$ cat src/rtl/ctrl_decode_pipe.sv
// ctrl_decode_pipe: single-stage RV32I control decoder. The decoded control
// bundle, instruction and PC are held in a valid/ready output register. The
// block stalls on load-use hazards, supports flush and keeps saturating
// stall/illegal event counters.
module ctrl_decode_pipe #(
    parameter int unsigned XLEN   = 32,
    parameter bit          CSR_EN = 1'b1,
    parameter int unsigned CNT_W  = 16
) (
    input  logic             clk,
    input  logic             rst_n,
    input  logic             in_valid,
    output logic             in_ready,
    input  logic [31:0]      in_inst,
    input  logic [XLEN-1:0]  in_pc,
    input  logic             flush,
    input  logic             ex_load_valid,
    input  logic [4:0]       ex_load_rd,
    output logic             out_valid,
    input  logic             out_ready,
    output logic [31:0]      out_inst,
    output logic [XLEN-1:0]  out_pc,
    output logic             we,
    output logic             alu_a_sel,
    output logic [1:0]       alu_b_sel,
    output logic [3:0]       alu_sel,
    output logic             br_un,
    output logic [3:0]       ld_sel,
    output logic             dmem_en,
    output logic [3:0]       dmem_we,
    output logic [1:0]       wdata_sel,
    output logic             pc_sel,
    output logic [2:0]       bresult_sel,
    output logic             rs_type,
    output logic [1:0]       csr_op,
    output logic [11:0]      csr_addr,
    output logic [XLEN-1:0]  csr_imm,
    output logic             illegal,
    output logic [CNT_W-1:0] stall_cnt,
    output logic [CNT_W-1:0] illegal_cnt
);

    typedef enum logic [6:0] {
        OP_LOAD   = 7'b0000011,
        OP_IMM    = 7'b0010011,
        OP_AUIPC  = 7'b0010111,
        OP_STORE  = 7'b0100011,
        OP_REG    = 7'b0110011,
        OP_LUI    = 7'b0110111,
        OP_BRANCH = 7'b1100011,
        OP_JALR   = 7'b1100111,
        OP_JAL    = 7'b1101111,
        OP_SYSTEM = 7'b1110011
    } opcode_e;

    typedef enum logic [3:0] {
        ALU_ADD  = 4'd0,
        ALU_SUB  = 4'd1,
        ALU_SLL  = 4'd2,
        ALU_SLT  = 4'd3,
        ALU_SLTU = 4'd4,
        ALU_XOR  = 4'd5,
        ALU_SRL  = 4'd6,
        ALU_SRA  = 4'd7,
        ALU_OR   = 4'd8,
        ALU_AND  = 4'd9,
        ALU_LUI  = 4'd10
    } alu_e;

    typedef struct packed {
        logic        we;
        logic        alu_a_sel;
        logic [1:0]  alu_b_sel;
        logic [3:0]  alu_sel;
        logic        br_un;
        logic [3:0]  ld_sel;
        logic        dmem_en;
        logic [3:0]  dmem_we;
        logic [1:0]  wdata_sel;
        logic        pc_sel;
        logic [2:0]  bresult_sel;
        logic        rs_type;
        logic [1:0]  csr_op;
        logic [11:0] csr_addr;
        logic        illegal;
    } ctl_t;

    // ALU function from funct3; inst[30] selects SUB only for register ops.
    function automatic logic [3:0] alu_op(input logic [2:0] f3, input logic alt, input logic is_reg);
        alu_e a;
        case (f3)
            3'b000:  a = (alt && is_reg) ? ALU_SUB : ALU_ADD;
            3'b001:  a = ALU_SLL;
            3'b010:  a = ALU_SLT;
            3'b011:  a = ALU_SLTU;
            3'b100:  a = ALU_XOR;
            3'b101:  a = alt ? ALU_SRA : ALU_SRL;
            3'b110:  a = ALU_OR;
            default: a = ALU_AND;
        endcase
        return a;
    endfunction

    // Drop the side-effecting fields so a bubble cannot write state.
    function automatic ctl_t quiesce(input ctl_t c);
        ctl_t r;
        r         = c;
        r.we      = 1'b0;
        r.dmem_en = 1'b0;
        r.dmem_we = '0;
        r.pc_sel  = 1'b0;
        return r;
    endfunction

    opcode_e         op;
    logic [2:0]      funct3;
    logic [4:0]      rs1;
    logic [4:0]      rs2;
    ctl_t            dec;
    logic [XLEN-1:0] dec_imm;
    logic            uses_rs1;
    logic            uses_rs2;
    logic            hazard;
    logic            accept;

    ctl_t            ctl_q, ctl_d;
    logic [XLEN-1:0] csr_imm_q, csr_imm_d;
    logic [31:0]     inst_q, inst_d;
    logic [XLEN-1:0] pc_q, pc_d;
    logic            valid_q, valid_d;
    logic [CNT_W-1:0] stall_cnt_q, stall_cnt_d;
    logic [CNT_W-1:0] ill_cnt_q, ill_cnt_d;

    assign op     = opcode_e'(in_inst[6:0]);
    assign funct3 = in_inst[14:12];
    assign rs1    = in_inst[19:15];
    assign rs2    = in_inst[24:20];

    // Combinational decode of the incoming instruction into the control bundle.
    always_comb begin
        dec      = '0;
        dec_imm  = '0;
        uses_rs1 = 1'b0;
        uses_rs2 = 1'b0;
        case (op)
            OP_REG: begin
                dec.we        = 1'b1;
                dec.alu_b_sel = 2'd1;
                dec.rs_type   = 1'b1;
                dec.alu_sel   = alu_op(funct3, in_inst[30], 1'b1);
                uses_rs1      = 1'b1;
                uses_rs2      = 1'b1;
            end
            OP_IMM: begin
                dec.we      = 1'b1;
                dec.alu_sel = alu_op(funct3, in_inst[30], 1'b0);
                uses_rs1    = 1'b1;
            end
            OP_STORE: begin
                dec.dmem_en = 1'b1;
                dec.rs_type = 1'b1;
                uses_rs1    = 1'b1;
                uses_rs2    = 1'b1;
                case (funct3)
                    3'b000:  dec.dmem_we = 4'b0001;
                    3'b001:  dec.dmem_we = 4'b0011;
                    3'b010:  dec.dmem_we = 4'b1111;
                    default: dec.illegal = 1'b1;
                endcase
            end
            OP_LOAD: begin
                dec.we        = 1'b1;
                dec.dmem_en   = 1'b1;
                dec.wdata_sel = 2'd1;
                uses_rs1      = 1'b1;
                case (funct3)
                    3'b000:  dec.ld_sel = 4'b0001;
                    3'b001:  dec.ld_sel = 4'b0011;
                    3'b010:  dec.ld_sel = 4'b1111;
                    3'b100:  dec.ld_sel = 4'b0101;
                    3'b101:  dec.ld_sel = 4'b0111;
                    default: dec.illegal = 1'b1;
                endcase
            end
            OP_BRANCH: begin
                dec.pc_sel    = 1'b1;
                dec.alu_b_sel = 2'd1;
                dec.br_un     = in_inst[13];
                uses_rs1      = 1'b1;
                uses_rs2      = 1'b1;
                case (funct3)
                    3'b000:         dec.bresult_sel = 3'b001;
                    3'b001:         dec.bresult_sel = 3'b011;
                    3'b100, 3'b110: dec.bresult_sel = 3'b101;
                    3'b101, 3'b111: dec.bresult_sel = 3'b111;
                    default:        dec.illegal     = 1'b1;
                endcase
            end
            OP_JAL: begin
                dec.we        = 1'b1;
                dec.alu_a_sel = 1'b1;
                dec.alu_b_sel = 2'd3;
                dec.pc_sel    = 1'b1;
            end
            OP_JALR: begin
                dec.we        = 1'b1;
                dec.alu_a_sel = 1'b1;
                dec.alu_b_sel = 2'd2;
                dec.pc_sel    = 1'b1;
                uses_rs1      = 1'b1;
            end
            OP_LUI: begin
                dec.we      = 1'b1;
                dec.alu_sel = ALU_LUI;
            end
            OP_AUIPC: begin
                dec.we        = 1'b1;
                dec.alu_a_sel = 1'b1;
            end
            OP_SYSTEM: begin
                if (CSR_EN && (funct3[1:0] != 2'b00)) begin
                    dec.we        = 1'b1;
                    dec.wdata_sel = 2'd2;
                    dec.csr_op    = funct3[1:0];
                    dec.csr_addr  = in_inst[31:20];
                    if (funct3[2]) begin
                        dec_imm = {{(XLEN-5){1'b0}}, in_inst[19:15]};
                    end else begin
                        uses_rs1 = 1'b1;
                    end
                end else begin
                    dec.illegal = 1'b1;
                end
            end
            default: dec.illegal = 1'b1;
        endcase
        // Illegal encodings collapse to an inert bundle carrying only the flag.
        if (dec.illegal) begin
            dec         = '0;
            dec.illegal = 1'b1;
            dec_imm     = '0;
        end
    end

    assign hazard = in_valid && ex_load_valid && (ex_load_rd != 5'd0) &&
                    ((uses_rs1 && (ex_load_rd == rs1)) || (uses_rs2 && (ex_load_rd == rs2)));
    assign in_ready = !hazard && (!valid_q || out_ready);
    assign accept   = in_valid && in_ready;

    // Output-register next state: flush beats accept, accept beats drain.
    always_comb begin
        valid_d   = valid_q;
        ctl_d     = ctl_q;
        csr_imm_d = csr_imm_q;
        inst_d    = inst_q;
        pc_d      = pc_q;
        if (flush) begin
            valid_d = 1'b0;
            ctl_d   = quiesce(ctl_q);
        end else if (accept) begin
            valid_d   = 1'b1;
            ctl_d     = dec;
            csr_imm_d = dec_imm;
            inst_d    = in_inst;
            pc_d      = in_pc;
        end else if (out_ready) begin
            valid_d = 1'b0;
            ctl_d   = quiesce(ctl_q);
        end
    end

    // Saturating event counters; a flushed accept is not counted as executed.
    always_comb begin
        stall_cnt_d = stall_cnt_q;
        ill_cnt_d   = ill_cnt_q;
        if (hazard && !flush && (stall_cnt_q != '1)) begin
            stall_cnt_d = stall_cnt_q + {{(CNT_W-1){1'b0}}, 1'b1};
        end
        if (accept && !flush && dec.illegal && (ill_cnt_q != '1)) begin
            ill_cnt_d = ill_cnt_q + {{(CNT_W-1){1'b0}}, 1'b1};
        end
    end

    // State registers with asynchronous clear.
    always_ff @(posedge clk or negedge rst_n) begin
        if (!rst_n) begin
            valid_q     <= 1'b0;
            ctl_q       <= '0;
            csr_imm_q   <= '0;
            inst_q      <= '0;
            pc_q        <= '0;
            stall_cnt_q <= '0;
            ill_cnt_q   <= '0;
        end else begin
            valid_q     <= valid_d;
            ctl_q       <= ctl_d;
            csr_imm_q   <= csr_imm_d;
            inst_q      <= inst_d;
            pc_q        <= pc_d;
            stall_cnt_q <= stall_cnt_d;
            ill_cnt_q   <= ill_cnt_d;
        end
    end

    assign out_valid   = valid_q;
    assign out_inst    = inst_q;
    assign out_pc      = pc_q;
    assign we          = ctl_q.we;
    assign alu_a_sel   = ctl_q.alu_a_sel;
    assign alu_b_sel   = ctl_q.alu_b_sel;
    assign alu_sel     = ctl_q.alu_sel;
    assign br_un       = ctl_q.br_un;
    assign ld_sel      = ctl_q.ld_sel;
    assign dmem_en     = ctl_q.dmem_en;
    assign dmem_we     = ctl_q.dmem_we;
    assign wdata_sel   = ctl_q.wdata_sel;
    assign pc_sel      = ctl_q.pc_sel;
    assign bresult_sel = ctl_q.bresult_sel;
    assign rs_type     = ctl_q.rs_type;
    assign csr_op      = ctl_q.csr_op;
    assign csr_addr    = ctl_q.csr_addr;
    assign csr_imm     = csr_imm_q;
    assign illegal     = ctl_q.illegal;
    assign stall_cnt   = stall_cnt_q;
    assign illegal_cnt = ill_cnt_q;

endmodule

$ cat config.mk
export PLATFORM = ihp-sg13g2
export DESIGN_NAME = ctrl_decode_pipe
export DESIGN_NICKNAME = d
export VERILOG_FILES = /design/src/rtl/ctrl_decode_pipe.sv
export SDC_FILE = /design/constraint.sdc
export NUM_CORES = 1
export LEC_CHECK = 0
export ABC_CLOCK_PERIOD_IN_PS = 2200
export BUFFER_PORTS_ARGS = -buffer_cell sg13g2_buf_4
export CAP_MARGIN = 0
export CORE_ASPECT_RATIO = 0.8
export CORE_UTILIZATION = 50
export CTS_CLUSTER_SIZE = 7
export DETAILED_ROUTE_END_ITERATION = 8
export PLACE_DENSITY = 0.86
export RECOVER_POWER = 50
export SKIP_LAST_GASP = 1
export SLEW_MARGIN = 20
export SYNTH_ARGS = -nofsm -noshare
export SYNTH_HDL_FRONTEND = slang
export SYNTH_SLANG_ARGS = --single-unit
export TNS_END_PERCENT = 100
$ cat constraint.sdc
create_clock -name clk -period 2.2 [get_ports clk]
set_input_delay 0.44 -clock clk [delete_from_list [all_inputs] [get_ports clk]]
set_output_delay 0.44 -clock clk [all_outputs]
set_load 0.05 [all_outputs]
==> impl_metrics.prom, run 1 <==
# TYPE chip_impl_metric gauge
chip_impl_metric{name="timing.critical_path.fanout_max",unit=""} 7
chip_impl_metric{name="synth.cell_area",unit="sq mm"} 0.0116
chip_impl_metric{name="global_route_wire_length_before_repair",unit="um"} 42600
chip_impl_metric{name="design.die.area",unit="sq mm"} 0.0352
chip_impl_metric{name="timing.slew.headroom",unit="%"} 82.9
chip_impl_metric{name="detail_route.first_pass.iterations",unit=""} 4
chip_impl_metric{name="num-fill-cells",unit=""} 949
chip_impl_metric{name="clkTransAtPathRegs",unit="ps"} 20
chip_impl_info{name="type_of_the_worst_min_delay_path",value="primary input to register"} 1
chip_impl_metric{name="cts-resized-gates",unit=""} 0
chip_impl_metric{name="number_of_max_fanout_violations_in_the_final_report",unit=""} 1
chip_impl_metric{name="crit_path_dat",unit="ps"} 1580
chip_impl_metric{name="sequential_element_share_of_the_synthesized_area",unit="%"} 59.0
chip_impl_metric{name="global_route.overflow_total",unit=""} 0
chip_impl_info{name="crit_path_start_kind",value="primary input"} 1
chip_impl_metric{name="synth_warnings",unit=""} 1
chip_impl_metric{name="num-nets-final",unit=""} 956
chip_impl_metric{name="post_drt_via_cell_ratio",unit=""} 5.86
chip_impl_metric{name="routedLengthmetal2",unit="um"} 14800
chip_impl_info{name="cts_tree",value="done"} 1
chip_impl_metric{name="worstMarginPinSlew",unit="ps"} 428
chip_impl_metric{name="initial_core_util",unit="%"} 51.7
chip_impl_metric{name="dp.final_hpwl",unit="um"} 22400
chip_impl_metric{name="tritoncts.num_buffers",unit=""} 49
chip_impl_metric{name="ir_worst_vdd",unit="mV"} 10.4
chip_impl_metric{name="grtUsageTotal",unit="%"} 10.7
chip_impl_metric{name="setup_total_negative_slack",unit="ps"} 0
chip_impl_metric{name="timing.clock.skew",unit="ps"} 6.91
chip_impl_metric{name="port-buffer-count",unit=""} 217
chip_impl_info{name="status",value="complete, but fails checks"} 1
chip_impl_info{name="timing.critical_path.from",value="in_inst[3]"} 1
chip_impl_metric{name="drv.max_cap_violation_count",unit=""} 0
chip_impl_metric{name="num_tap_cells",unit=""} 0
chip_impl_metric{name="synthDistinctLibCells",unit=""} 30
chip_impl_metric{name="routedWlPerCell",unit="um"} 31.6
chip_impl_metric{name="worstSkewPairLatency",unit="ps"} 370
chip_impl_metric{name="cts-root-to-sink-buffers",unit=""} 3
chip_impl_metric{name="metal3_length",unit="um"} 12700
chip_impl_info{name="cp_cell_sequence",value="buf_4, nand3b_1, nor3_2, a22oi_1, o21ai_1, nand2_1, inv_1, a21oi_1, buf_4"} 1
chip_impl_metric{name="postRouteAntennaNets",unit=""} 0
chip_impl_metric{name="antenna_found_initial",unit=""} 0
chip_impl_info{name="grt_setup_unrepaired",value="no"} 1
chip_impl_info{name="crit-reg2reg-launch",value="stall_cnt[0]$_DFFE_PN0P_"} 1
chip_impl_metric{name="timing_hold_violations_final",unit=""} 0
chip_impl_metric{name="die_width",unit="um"} 205
chip_impl_metric{name="area_growth_syn_to_layout",unit="%"} 38.2
chip_impl_metric{name="clock-sinks",unit=""} 140
chip_impl_metric{name="maxClockFrequency",unit="MHz"} 496
chip_impl_metric{name="report.final.slew_viol_count",unit=""} 0
chip_impl_metric{name="drt_drc_violations_left",unit=""} 0
chip_impl_metric{name="drt-initial-drc-count",unit=""} 264
chip_impl_metric{name="pwr_density_cell",unit="mW/mm^2"} 499
chip_impl_metric{name="maximum_number_of_pins_on_one_net_before_global_route_repair",unit=""} 17
chip_impl_metric{name="die_h",unit="um"} 171
chip_impl_metric{name="worst-endpoint-required",unit="ps"} 1760
chip_impl_metric{name="min_clock_period_post_route",unit="ps"} 2020
chip_impl_metric{name="cts_hold_buf",unit=""} 0
chip_impl_metric{name="htree_levels",unit=""} 5
chip_impl_metric{name="worst_path_largest_cell_delay",unit="ps"} 220
chip_impl_metric{name="design.portCount",unit=""} 245
chip_impl_metric{name="p_leak",unit="nW"} 548
chip_impl_metric{name="cp_num_buf_inv",unit=""} 3
chip_impl_metric{name="final.period_utilization",unit="%"} 91.6
chip_impl_metric{name="core_area",unit="sq mm"} 0.0225
chip_impl_metric{name="final_weighted_congestion_in_routability_driven_placement",unit=""} 0.564
chip_impl_metric{name="metal4RoutedLength",unit="um"} 622
chip_impl_metric{name="ys_ff_latch",unit=""} 140
chip_impl_metric{name="multi_input_area",unit="sq mm"} 0.00404
chip_impl_info{name="final_common_cell",value="sg13g2_buf_4"} 1
chip_impl_metric{name="final-setup-viol-count",unit=""} 0
chip_impl_info{name="critPathKind",value="primary input to output pin"} 1
chip_impl_metric{name="drt_wl_total",unit="um"} 28200
chip_impl_info{name="timing.critical_path.to_type",value="output pin"} 1
chip_impl_info{name="most_used_flip_flop_cell_after_synthesis",value="sg13g2_dfrbpq_1"} 1
chip_impl_info{name="commonest_non_fill_non_tap_cells_in_the_layout",value="150 x sg13g2_buf_4, 140 x sg13g2_dfrbpq_1, 132 x sg13g2_buf_1"} 1
chip_impl_metric{name="netlist_instances",unit=""} 577
chip_impl_metric{name="area_after_dpl",unit="sq mm"} 0.0150
chip_impl_info{name="worst_path_most_repeated_cell",value="sg13g2_buf_4"} 1
chip_impl_metric{name="std_cell_rows",unit=""} 35
chip_impl_metric{name="vias",unit=""} 5219
chip_impl_metric{name="final-seq-area",unit="sq mm"} 0.00686
chip_impl_info{name="crit_path_top_delay_cell",value="sg13g2_nand3b_1"} 1
chip_impl_metric{name="fin_area",unit="sq mm"} 0.0161
chip_impl_info{name="cts_root_buffer",value="sg13g2_buf_8"} 1
chip_impl_metric{name="post_cts_setup_buffers",unit=""} 0
chip_impl_metric{name="drive_gt1_share",unit="%"} 23.3
chip_impl_info{name="failed_checks",value="max-fanout violations"} 1
chip_impl_metric{name="antenna_cells_inserted",unit=""} 0
chip_impl_metric{name="average_cell_area_after_synthesis",unit="sq um"} 20.1
chip_impl_metric{name="number_of_global_route_vias_before_repair",unit=""} 5608
chip_impl_info{name="holdCritStartpoint",value="flush"} 1
chip_impl_info{name="cpLargestDelayFamily",value="simple AND/OR/NAND/NOR gates"} 1
synth_stat cells (5+ instances only):
cell type / number / area, sq um
sg13g2_nor4_1: 5 / 54.4
sg13g2_buf_1: 44 / 319
sg13g2_inv_1: 39 / 212
sg13g2_nand2b_1: 8 / 72.6
sg13g2_nand4_1: 13 / 142
sg13g2_a21o_1: 8 / 102
sg13g2_xnor2_1: 21 / 305
sg13g2_nor2b_1: 13 / 118
sg13g2_a21oi_1: 8 / 72.6
sg13g2_nor3_1: 12 / 109
sg13g2_and2_1: 12 / 109
sg13g2_nand2_1: 18 / 131
sg13g2_buf_4: 6 / 87.1
sg13g2_buf_2: 11 / 99.8
sg13g2_o21ai_1: 37 / 336
sg13g2_mux2_1: 78 / 1420
sg13g2_xor2_1: 18 / 261
sg13g2_dfrbpq_1: 140 / 6860
sg13g2_nand3_1: 43 / 390
sg13g2_nor2_1: 22 / 160
state kept, by name, summed over array words and instances, names as in the netlist, 2 cells and up:
| signal | cells |
|---|---|
| bresult_sel | 3 |
| csr_op | 2 |
| ld_sel | 4 |
| alu_sel | 4 |
| illegal_cnt | 16 |
| csr_imm | 5 |
| alu_b_sel | 2 |
| stall_cnt | 16 |
| dmem_we | 3 |
| out_pc | 32 |
| csr_addr | 12 |
| out_inst | 32 |
power breakdown:
part | internal, mW | switching [mW] | total, mW
sequential | 3.73 | 0.109 | 3.83
combinational | 0.376 | 0.708 | 1.08
clock | 2.17 | 0.925 | 3.09
total | 6.27 | 1.74 | 8.01
path summary, 6_finish.rpt:
check / end / slack, ps / cells after the start
worst min register to register: stall_cnt[3]$_DFFE_PN0P_ / 290 / 1
worst max-delay path: in_ready / 180 / 9
worst max register to register: stall_cnt[11]$_DFFE_PN0P_ / 410 / 9
worst min-delay path: out_valid$_DFFE_PN0P_ / 220 / 2
min in group asynchronous: out_pc[16]$_DFFE_PN0P_ / 470 / 1
max in group asynchronous: dmem_we[0]$_DFFE_PN0P_ / 1030 / 4
cells by family after synthesis:
logic type	Yosys count	share of synthesized area [%]
other cells	1	0.0624
buf+inv	100	6.18
xor+xnor	39	4.87
compound gates	56	4.70
flops	140	59.0
simple gates	163	13.0
mux	78	12.2
layer usage:
metal   up-vias  global-route usage, %  share of wire (%)
Metal5        -                      0                  0
Metal1     2644                      -                  -
Metal2     2481                   26.6                 53
Metal3       94                   17.2                 45
Metal4        0                  0.245                2.2
layout make-up:
class                      count  area share (%)
tie                           27            1.22
clock buffer                  49            9.36
inverter                      39            1.32
clock inverter                12           0.407
timing repair buffer         288            19.9
sequential                   140            42.7
multi-input combinational    336            25.1
per-stage QoR:
step	utilization (%)	hold WS, ps	power (mW)	instances	setup slack (ps)
2_1_floorplan	-	413	4.52	603	279
3_5_place_dp	66.8	289	5.04	830	157
4_1_cts	73.8	209	8.14	891	200
6_report	71.5	221	8.01	891	185
3_3_place_gp	66.8	281	5.01	830	215
5_1_grt	71.5	202	8.23	891	68.2
No activity file was read; power rests on OpenSTA's default activity.
==> run 2: changes to the inputs <==
- ABC_AREA: not set -> 1
- PLACE_DENSITY: 0.86 -> 0.85
==> run 2 against run 1 <==
The flow still finishes with violations (max-fanout violations). Sequential power about the same. First-iteration DRC count up 18%. Register-to-register slack worse by 130 ps. Clock power about the same. Critical path type unchanged. Final cell count up 14%. Flip-flop and latch count unchanged.
==> impl_metrics.prom, run 2 <==
# TYPE chip_impl_metric gauge
chip_impl_info{name="status",value="complete, but fails checks"} 1
chip_impl_info{name="failed_checks",value="max-fanout violations"} 1
chip_impl_metric{name="std_cell_rows",unit=""} 36
chip_impl_metric{name="drive_gt1_share",unit="%"} 23.2
chip_impl_metric{name="cp_num_buf_inv",unit=""} 3
chip_impl_metric{name="worst-endpoint-required",unit="ps"} 1760
chip_impl_metric{name="top_area_cell_type_share_of_the_netlist_area",unit="%"} 57.8
chip_impl_metric{name="ir_worst_vdd",unit="mV"} 19.2
chip_impl_metric{name="number_of_max_fanout_violations_in_the_final_report",unit=""} 1
chip_impl_info{name="synth_comb_area_leader",value="simple AND/OR/NAND/NOR gates"} 1
chip_impl_info{name="timing.critical_path.to_type",value="output pin"} 1
chip_impl_metric{name="metal2_track_usage_gr",unit="%"} 24.9
chip_impl_metric{name="final_weighted_congestion_in_routability_driven_placement",unit=""} 0.589
chip_impl_metric{name="routedWlPerCell",unit="um"} 28.2
chip_impl_info{name="grt-busiest-layer",value="Metal2"} 1
chip_impl_info{name="cp_cell_sequence",value="buf_4, nand2_1, inv_1, nand2_1, nor2_1, nand2_1, nand2_1, nand2_1, nand2_1, nand2_1, and2_1, buf_4"} 1
chip_impl_metric{name="clock_power_share",unit="%"} 38.9
chip_impl_info{name="cpLargestDelayFamily",value="simple AND/OR/NAND/NOR gates"} 1
chip_impl_metric{name="drt_wl_total",unit="um"} 28600
chip_impl_metric{name="ys_ff_latch",unit=""} 140
chip_impl_metric{name="antenna_cells_inserted",unit=""} 0
chip_impl_metric{name="drv.max_cap_violation_count",unit=""} 0
chip_impl_info{name="post_synth_most_frequent_cells",value="140 x sg13g2_dfrbpq_1, 128 x sg13g2_nand2_1, 72 x sg13g2_inv_1"} 1
chip_impl_metric{name="core_area",unit="sq mm"} 0.0234
chip_impl_info{name="critPathKind",value="primary input to output pin"} 1
chip_impl_metric{name="post_drt_via_cell_ratio",unit=""} 5.72
chip_impl_metric{name="drt-initial-drc-count",unit=""} 312
chip_impl_metric{name="timing.clock.skew",unit="ps"} 9.46
chip_impl_metric{name="maxClockFrequency",unit="MHz"} 517
chip_impl_metric{name="power_report.internal_total",unit="mW"} 6.22
chip_impl_metric{name="power.combinational.fraction",unit="%"} 13.1
chip_impl_info{name="yosys.area.top_type",value="sg13g2_dfrbpq_1"} 1
chip_impl_metric{name="average_cell_area_after_synthesis",unit="sq um"} 17.1
chip_impl_metric{name="design.portCount",unit=""} 245
chip_impl_metric{name="min_clock_period_post_route",unit="ps"} 1940
chip_impl_metric{name="clkTransAtPathRegs",unit="ps"} 20
chip_impl_info{name="type_of_the_worst_min_delay_path",value="primary input to register"} 1
chip_impl_metric{name="port-buffer-count",unit=""} 217
chip_impl_metric{name="clock-sinks",unit=""} 140
chip_impl_metric{name="p_leak",unit="nW"} 576
chip_impl_info{name="commonest_non_fill_non_tap_cells_in_the_layout",value="147 x sg13g2_buf_4, 140 x sg13g2_dfrbpq_1, 135 x sg13g2_buf_1"} 1
chip_impl_metric{name="vias",unit=""} 5805
chip_impl_metric{name="simple_gate_portion_of_the_synthesized_area",unit="%"} 19.3
chip_impl_metric{name="final-setup-viol-count",unit=""} 0
chip_impl_metric{name="dp.final_hpwl",unit="um"} 22400
chip_impl_metric{name="die_h",unit="um"} 173
chip_impl_metric{name="global_route.overflow_total",unit=""} 0
chip_impl_info{name="cts_tree",value="done"} 1
chip_impl_metric{name="synth.cell_area",unit="sq mm"} 0.0119
chip_impl_info{name="crit_path_top_delay_cell",value="sg13g2_nor2_1"} 1
chip_impl_metric{name="maximum_number_of_pins_on_one_net_before_global_route_repair",unit=""} 17
chip_impl_metric{name="worst_path_largest_cell_delay",unit="ps"} 150
chip_impl_info{name="cts_root_buffer",value="sg13g2_buf_8"} 1
chip_impl_metric{name="hold_ws",unit="ps"} 224
chip_impl_metric{name="tritoncts.num_buffers",unit=""} 49
chip_impl_metric{name="timing.critical_path.fanout_max",unit=""} 4
chip_impl_metric{name="worstSkewPairLatency",unit="ps"} 370
chip_impl_metric{name="sequential_element_share_of_the_synthesized_area",unit="%"} 57.8
chip_impl_metric{name="antenna_found_initial",unit=""} 0
chip_impl_info{name="most_used_flip_flop_cell_after_synthesis",value="sg13g2_dfrbpq_1"} 1
chip_impl_metric{name="initial_core_util",unit="%"} 50.7
chip_impl_metric{name="synthDistinctLibCells",unit=""} 25
chip_impl_metric{name="num_tap_cells",unit=""} 0
chip_impl_info{name="grt_setup_unrepaired",value="no"} 1
chip_impl_metric{name="number_of_global_route_vias_before_repair",unit=""} 5801
chip_impl_metric{name="area_growth_syn_to_layout",unit="%"} 38.6
chip_impl_metric{name="synth_warnings",unit=""} 1
chip_impl_metric{name="cts-resized-gates",unit=""} 0
chip_impl_metric{name="design.die.area",unit="sq mm"} 0.0358
chip_impl_metric{name="crit_path_dat",unit="ps"} 1500
chip_impl_metric{name="worstMarginPinSlew",unit="ps"} 513
chip_impl_metric{name="xor_xnor_share_of_the_synthesized_area",unit="%"} 2.20
chip_impl_info{name="final_common_cell",value="sg13g2_buf_4"} 1
chip_impl_info{name="worst_path_most_repeated_cell",value="sg13g2_nand2_1"} 1
chip_impl_metric{name="synth.mux.area_fraction",unit="%"} 6.12
chip_impl_info{name="crit_path_start_kind",value="primary input"} 1
chip_impl_metric{name="synth_compound_gate_area_share",unit="%"} 7.11
chip_impl_info{name="yosys-top-cells-area",value="sg13g2_dfrbpq_1 58%, sg13g2_nand2_1 7.8%, sg13g2_mux2_1 6.1%, sg13g2_o21ai_1 5.4%, sg13g2_inv_1 3.3%"} 1
chip_impl_metric{name="die_width",unit="um"} 207
chip_impl_metric{name="global_route_wire_length_before_repair",unit="um"} 42300
chip_impl_metric{name="postRouteAntennaNets",unit=""} 0
chip_impl_metric{name="pwr_density_cell",unit="mW/mm^2"} 482
chip_impl_metric{name="num-nets-final",unit=""} 1080
chip_impl_metric{name="netlist_instances",unit=""} 693
chip_impl_metric{name="detail_route.first_pass.iterations",unit=""} 5
chip_impl_metric{name="drt_drc_violations_left",unit=""} 0
chip_impl_metric{name="p_seq_share",unit="%"} 48.1
chip_impl_metric{name="final.period_utilization",unit="%"} 88.0
chip_impl_metric{name="grt.metal4_usage",unit="%"} 0
chip_impl_metric{name="cts-root-to-sink-buffers",unit=""} 3
chip_impl_metric{name="power_switching",unit="mW"} 1.71
chip_impl_metric{name="grtUsageTotal",unit="%"} 10.5
chip_impl_info{name="synth_most_common_cell",value="sg13g2_dfrbpq_1"} 1
chip_impl_metric{name="metal3_usage",unit="%"} 17.9
chip_impl_metric{name="timing_hold_violations_final",unit=""} 0
chip_impl_metric{name="setup_total_negative_slack",unit="ps"} 0
chip_impl_metric{name="timing.slew.headroom",unit="%"} 79.5
chip_impl_metric{name="htree_levels",unit=""} 5
chip_impl_metric{name="report.final.slew_viol_count",unit=""} 0
chip_impl_metric{name="sw_frac_of_total",unit="%"} 21.5
## run 2: cell types whose count changed in the layout (fill, tap and decap cells not counted), moves of 7 or more
cell,before,now
sg13g2_nand2_1,18,128
sg13g2_mux2_1,78,40
sg13g2_inv_1,51,84
sg13g2_o21ai_1,37,70
sg13g2_nand2_2,0,21
sg13g2_xor2_1,18,5
sg13g2_and2_1,12,1
sg13g2_nand4_1,13,24
sg13g2_a21oi_1,8,17
sg13g2_xnor2_1,21,13
sg13g2_nor2_1,22,29
## run 2: kinds of logic (layout without fill, tap and decap cells)
family	Yosys count	in the layout
DFF	140	140
xor gates and xnor gates	18	18
buffers and inverters	132	428
other	1	27
muxes	40	40
AOI/OAI and AO/OA	91	91
and+or+nand+nor	271	271
## run 2: path summary, 6_finish.rpt
check                                         start                        to  slack (ps)  cells past startpoint
max                                      in_inst[1]                  in_ready         260                     12
min reg2reg                 csr_addr[7]$_DFFE_PN0P_   csr_addr[7]$_DFFE_PN0P_         280                      2
max reg2reg                stall_cnt[0]$_DFFE_PN0P_  stall_cnt[9]$_DFFE_PN0P_         280                     13
max in group asynchronous                     rst_n            we$_DFFE_PN0P_        1070                      4
min in group asynchronous                     rst_n  out_inst[25]$_DFFE_PN0P_         450                      1
min                                           flush     out_valid$_DFFE_PN0P_         220                      2
## run 2: power by group through the flow
stage               combinational (mW)  sequential [mW]  clock, mW
finish                            1.04             3.81       3.08
global route                      1.09             3.83       3.23
CTS                               1.13             3.82       3.10
detailed placement                1.13             3.84          0
global placement                  1.11             3.83          0
floorplan                        0.280             4.19          0
## run 2: final cells by class
class	count	area, sq um
Fill cell	1048	6950
Multi-Input combinational cell	420	4120
Clock inverter	12	65.3
Timing Repair Buffer	295	3300
Tie cell	27	196
Inverter	72	392
Sequential cell	140	6860
Clock buffer	49	1500
## run 2: repair_timing
item | in CTS | in global routing
setup endpoints to repair | 0 | 6
hold buffers | 0 | 0
setup buffers | 0 | 3
## run 2: per-layer routing
layer   share of wire [%]  routed length (um)
Metal2                 49               14000
Metal3                 48               13700
Metal4                3.0                 861
Metal5                  0                   0
## run 2: per-stage QoR
stage          worst slack, ps  instance area (sq um)  std cells  utilization [%]  total power [mW]
3_3_place_gp               146                  15400        951             65.8              4.95
5_1_grt                   83.7                  16400       1015             70.3              8.15
4_1_cts                    204                  16900       1012             72.5              8.05
3_5_place_dp               103                  15400        951             65.8              4.97
6_report                   265                  16400       1015             70.3              7.93
2_1_floorplan              323                  12000        719                -              4.47
==> run 3: changes to the inputs <==
--- a/config.mk
+++ b/config.mk
@@ -14,4 +14,5 @@
 export CTS_CLUSTER_SIZE = 7
 export DETAILED_ROUTE_END_ITERATION = 8
+export MAX_ROUTING_LAYER = Metal4
 export PLACE_DENSITY = 0.85
 export RECOVER_POWER = 50
==> constraint.sdc (replaced) <==
create_clock -name clk -period 2.2 [get_ports clk]
set_input_delay 0.44 -clock clk [delete_from_list [all_inputs] [get_ports clk]]
set_output_delay 0.44 -clock clk [all_outputs]
set_load 0.01 [all_outputs]
==> run 3 against run 2 <==
The run still ends with max-fanout violations unresolved. Via count fell by 1.1%. Die area stayed put. Power is 4.2% lower. Flip-flop and latch count stayed put. Clock power about the same. Critical endpoint is now stall_cnt[9]$_DFFE_PN0P_.
==> impl_metrics.prom, run 3 (synthesis results as in run 2) <==
# TYPE chip_impl_metric gauge
chip_impl_metric{name="crit_path_dat",unit="ps"} 2170
chip_impl_metric{name="drv.max_cap_violation_count",unit=""} 0
chip_impl_metric{name="fin_area",unit="sq mm"} 0.0167
chip_impl_metric{name="multi_input_area",unit="sq mm"} 0.00412
chip_impl_metric{name="final-setup-viol-count",unit=""} 0
chip_impl_metric{name="num-nets-final",unit=""} 1080
chip_impl_metric{name="drt_drc_violations_left",unit=""} 0
chip_impl_metric{name="clkTransAtPathRegs",unit="ps"} 20
chip_impl_info{name="crit_path_start_kind",value="register"} 1
chip_impl_metric{name="routedWlPerCell",unit="um"} 28.2
chip_impl_info{name="failed_checks",value="max-fanout violations"} 1
chip_impl_metric{name="die_width",unit="um"} 207
chip_impl_metric{name="number_of_global_route_vias_before_repair",unit=""} 5848
chip_impl_metric{name="power.combinational.fraction",unit="%"} 9.2
chip_impl_metric{name="fin_total_pwr",unit="mW"} 7.60
chip_impl_metric{name="area_growth_syn_to_layout",unit="%"} 40.8
chip_impl_metric{name="port-buffer-count",unit=""} 217
chip_impl_metric{name="metal4RoutedLength",unit="um"} 710
chip_impl_metric{name="cts-root-to-sink-buffers",unit=""} 3
chip_impl_metric{name="timing.critical_path.fanout_max",unit=""} 8
chip_impl_metric{name="tritoncts.num_buffers",unit=""} 49
chip_impl_info{name="worst_path_most_repeated_cell",value="sg13g2_nand2_1"} 1
chip_impl_metric{name="design.die.area",unit="sq mm"} 0.0358
chip_impl_info{name="final_common_cell",value="sg13g2_buf_4"} 1
chip_impl_metric{name="layout.core_utilization",unit="%"} 71.4
chip_impl_metric{name="layoutNonFillerInstCount",unit=""} 1015
chip_impl_metric{name="vias",unit=""} 5740
chip_impl_metric{name="sw_frac_of_total",unit="%"} 17.7
chip_impl_metric{name="num-fill-cells",unit=""} 1024
chip_impl_info{name="critPathKind",value="register to register"} 1
chip_impl_metric{name="p_leak",unit="nW"} 563
chip_impl_info{name="type_of_the_worst_min_delay_path",value="primary input to register"} 1
chip_impl_metric{name="clock_power_share",unit="%"} 40.6
chip_impl_metric{name="worst_path_largest_cell_delay",unit="ps"} 210
chip_impl_metric{name="postRouteAntennaNets",unit=""} 0
chip_impl_metric{name="antenna_cells_inserted",unit=""} 0
chip_impl_metric{name="post_drt_via_cell_ratio",unit=""} 5.66
chip_impl_metric{name="num_tap_cells",unit=""} 0
chip_impl_info{name="timing.critical_path.to_type",value="register"} 1
chip_impl_metric{name="antenna_found_initial",unit=""} 0
chip_impl_metric{name="final-seq-area",unit="sq mm"} 0.00686
chip_impl_metric{name="ir_worst_vdd",unit="mV"} 19.3
chip_impl_metric{name="timing.slew.headroom",unit="%"} 79.7
chip_impl_metric{name="power_report.internal_total",unit="mW"} 6.25
chip_impl_metric{name="routedLengthmetal2",unit="um"} 14200
chip_impl_metric{name="worst-endpoint-required",unit="ps"} 2440
chip_impl_info{name="status",value="complete, but fails checks"} 1
chip_impl_metric{name="htree_levels",unit=""} 5
chip_impl_metric{name="global_route.overflow_total",unit=""} 0
chip_impl_metric{name="setup_total_negative_slack",unit="ps"} 0
chip_impl_metric{name="drive_gt1_share",unit="%"} 23.2
chip_impl_info{name="grt_setup_unrepaired",value="no"} 1
chip_impl_metric{name="timing.clock.skew",unit="ps"} 5.64
chip_impl_metric{name="die_h",unit="um"} 173
chip_impl_metric{name="design.portCount",unit=""} 245
chip_impl_metric{name="worstSkewPairLatency",unit="ps"} 370
chip_impl_info{name="cp_cell_sequence",value="nand2_1, nor3_2, nand4_1, buf_2, nor3_2, nand3_1, nor3_1, nand2b_1, buf_1, buf_1, nand3_1, nand2_1, nand2_1"} 1
chip_impl_metric{name="drt-initial-drc-count",unit=""} 276
chip_impl_metric{name="timing_hold_violations_final",unit=""} 0
chip_impl_metric{name="worstMarginPinSlew",unit="ps"} 510
chip_impl_info{name="crit_path_top_delay_cell",value="sg13g2_dfrbpq_1"} 1
chip_impl_metric{name="timing.final.ws_setup",unit="ps"} 273
chip_impl_metric{name="initial_core_util",unit="%"} 50.7
chip_impl_metric{name="power_switching",unit="mW"} 1.34
chip_impl_metric{name="r2r_cells",unit=""} 13
chip_impl_metric{name="min_clock_period_post_route",unit="ps"} 1930
chip_impl_metric{name="placedCellCount",unit=""} 951
chip_impl_metric{name="area_after_dpl",unit="sq mm"} 0.0154
chip_impl_info{name="maxUsedRoutingLayer",value="Metal4"} 1
chip_impl_info{name="cts_tree",value="done"} 1
chip_impl_info{name="commonest_non_fill_non_tap_cells_in_the_layout",value="147 x sg13g2_buf_4, 140 x sg13g2_dfrbpq_1, 128 x sg13g2_nand2_1"} 1
chip_impl_metric{name="maxClockFrequency",unit="MHz"} 519
chip_impl_metric{name="metal3_length",unit="um"} 13700
chip_impl_metric{name="maximum_number_of_pins_on_one_net_before_global_route_repair",unit=""} 17
chip_impl_metric{name="worstHoldPathCells",unit=""} 2
chip_impl_metric{name="drt_wl_total",unit="um"} 28600
chip_impl_metric{name="std_cell_rows",unit=""} 36
chip_impl_metric{name="hold_ws",unit="ps"} 221
chip_impl_metric{name="dp.final_hpwl",unit="um"} 22400
chip_impl_metric{name="pwr_density_cell",unit="mW/mm^2"} 455
chip_impl_metric{name="grtUsageTotal",unit="%"} 14.6
chip_impl_info{name="cts_root_buffer",value="sg13g2_buf_8"} 1
chip_impl_metric{name="number_of_max_fanout_violations_in_the_final_report",unit=""} 1
chip_impl_metric{name="core_area",unit="sq mm"} 0.0234
chip_impl_metric{name="pre_cts_slack",unit="ps"} 103
chip_impl_metric{name="clock-sinks",unit=""} 140
chip_impl_metric{name="final.period_utilization",unit="%"} 87.6
chip_impl_metric{name="report.final.slew_viol_count",unit=""} 0
chip_impl_metric{name="final_weighted_congestion_in_routability_driven_placement",unit=""} 0.741
chip_impl_metric{name="global_route_wire_length_before_repair",unit="um"} 42300
chip_impl_metric{name="detail_route.first_pass.iterations",unit=""} 4
chip_impl_metric{name="p_seq_share",unit="%"} 50.1
-- run 3: changes by cell type in the layout (fill, tap and decap cells not counted) --
| cell | before | now |
|---|---|---|
| sg13g2_dlygate4sd2_1 | 0 | 35 |
| sg13g2_buf_1 | 135 | 100 |
-- run 3: cell type report --
type	instances	area share (%)
Clock buffer	49	9.01
Clock inverter	12	0.391
Inverter	72	2.35
Multi-Input combinational cell	420	24.7
Sequential cell	140	41.1
Tie cell	27	1.17
Timing Repair Buffer	295	21.3
-- run 3: final timing paths --
path                       slack [ps]                startpoint                        to
max in group asynchronous        1060                     rst_n   out_inst[4]$_DFFE_PN0P_
min                               220                     flush     out_valid$_DFFE_PN0P_
min in group asynchronous         450                     rst_n  out_inst[25]$_DFFE_PN0P_
max                               270  stall_cnt[0]$_DFFE_PN0P_  stall_cnt[9]$_DFFE_PN0P_
max reg2reg                       270  stall_cnt[0]$_DFFE_PN0P_  stall_cnt[9]$_DFFE_PN0P_
min reg2reg                       280  wdata_sel[1]$_DFFE_PN0P_  wdata_sel[1]$_DFFE_PN0P_
-- run 3: worst max-delay path: cells and delay by family, from the launching register on --
family	cells	cell delay, ps
buffers and inverters	3	410
flip-flops	1	210
AND/OR/NAND/NOR	10	1180
-- run 3: power groups by stage --
stage	Clock, mW	Combinational (mW)	Sequential [mW]
2_1_floorplan	0	0.242	3.86
3_3_place_gp	0	0.737	3.83
3_5_place_dp	0	0.751	3.84
4_1_cts	3.10	0.757	3.82
5_1_grt	3.23	0.759	3.83
6_report	3.09	0.702	3.81
-- run 3: what timing repair did --
action,CTS,global route
resized for setup,0,0
hold endpoints to repair,0,0
endpoints found under the setup margin,0,6
hold buffers,0,0
setup buffers,0,3
-- run 3: metal layers --
layer,track usage (%),vias to the layer above
Metal5,-,-
Metal4,0,0
Metal3,18.0,151
Metal2,24.8,2608
Metal1,-,2981
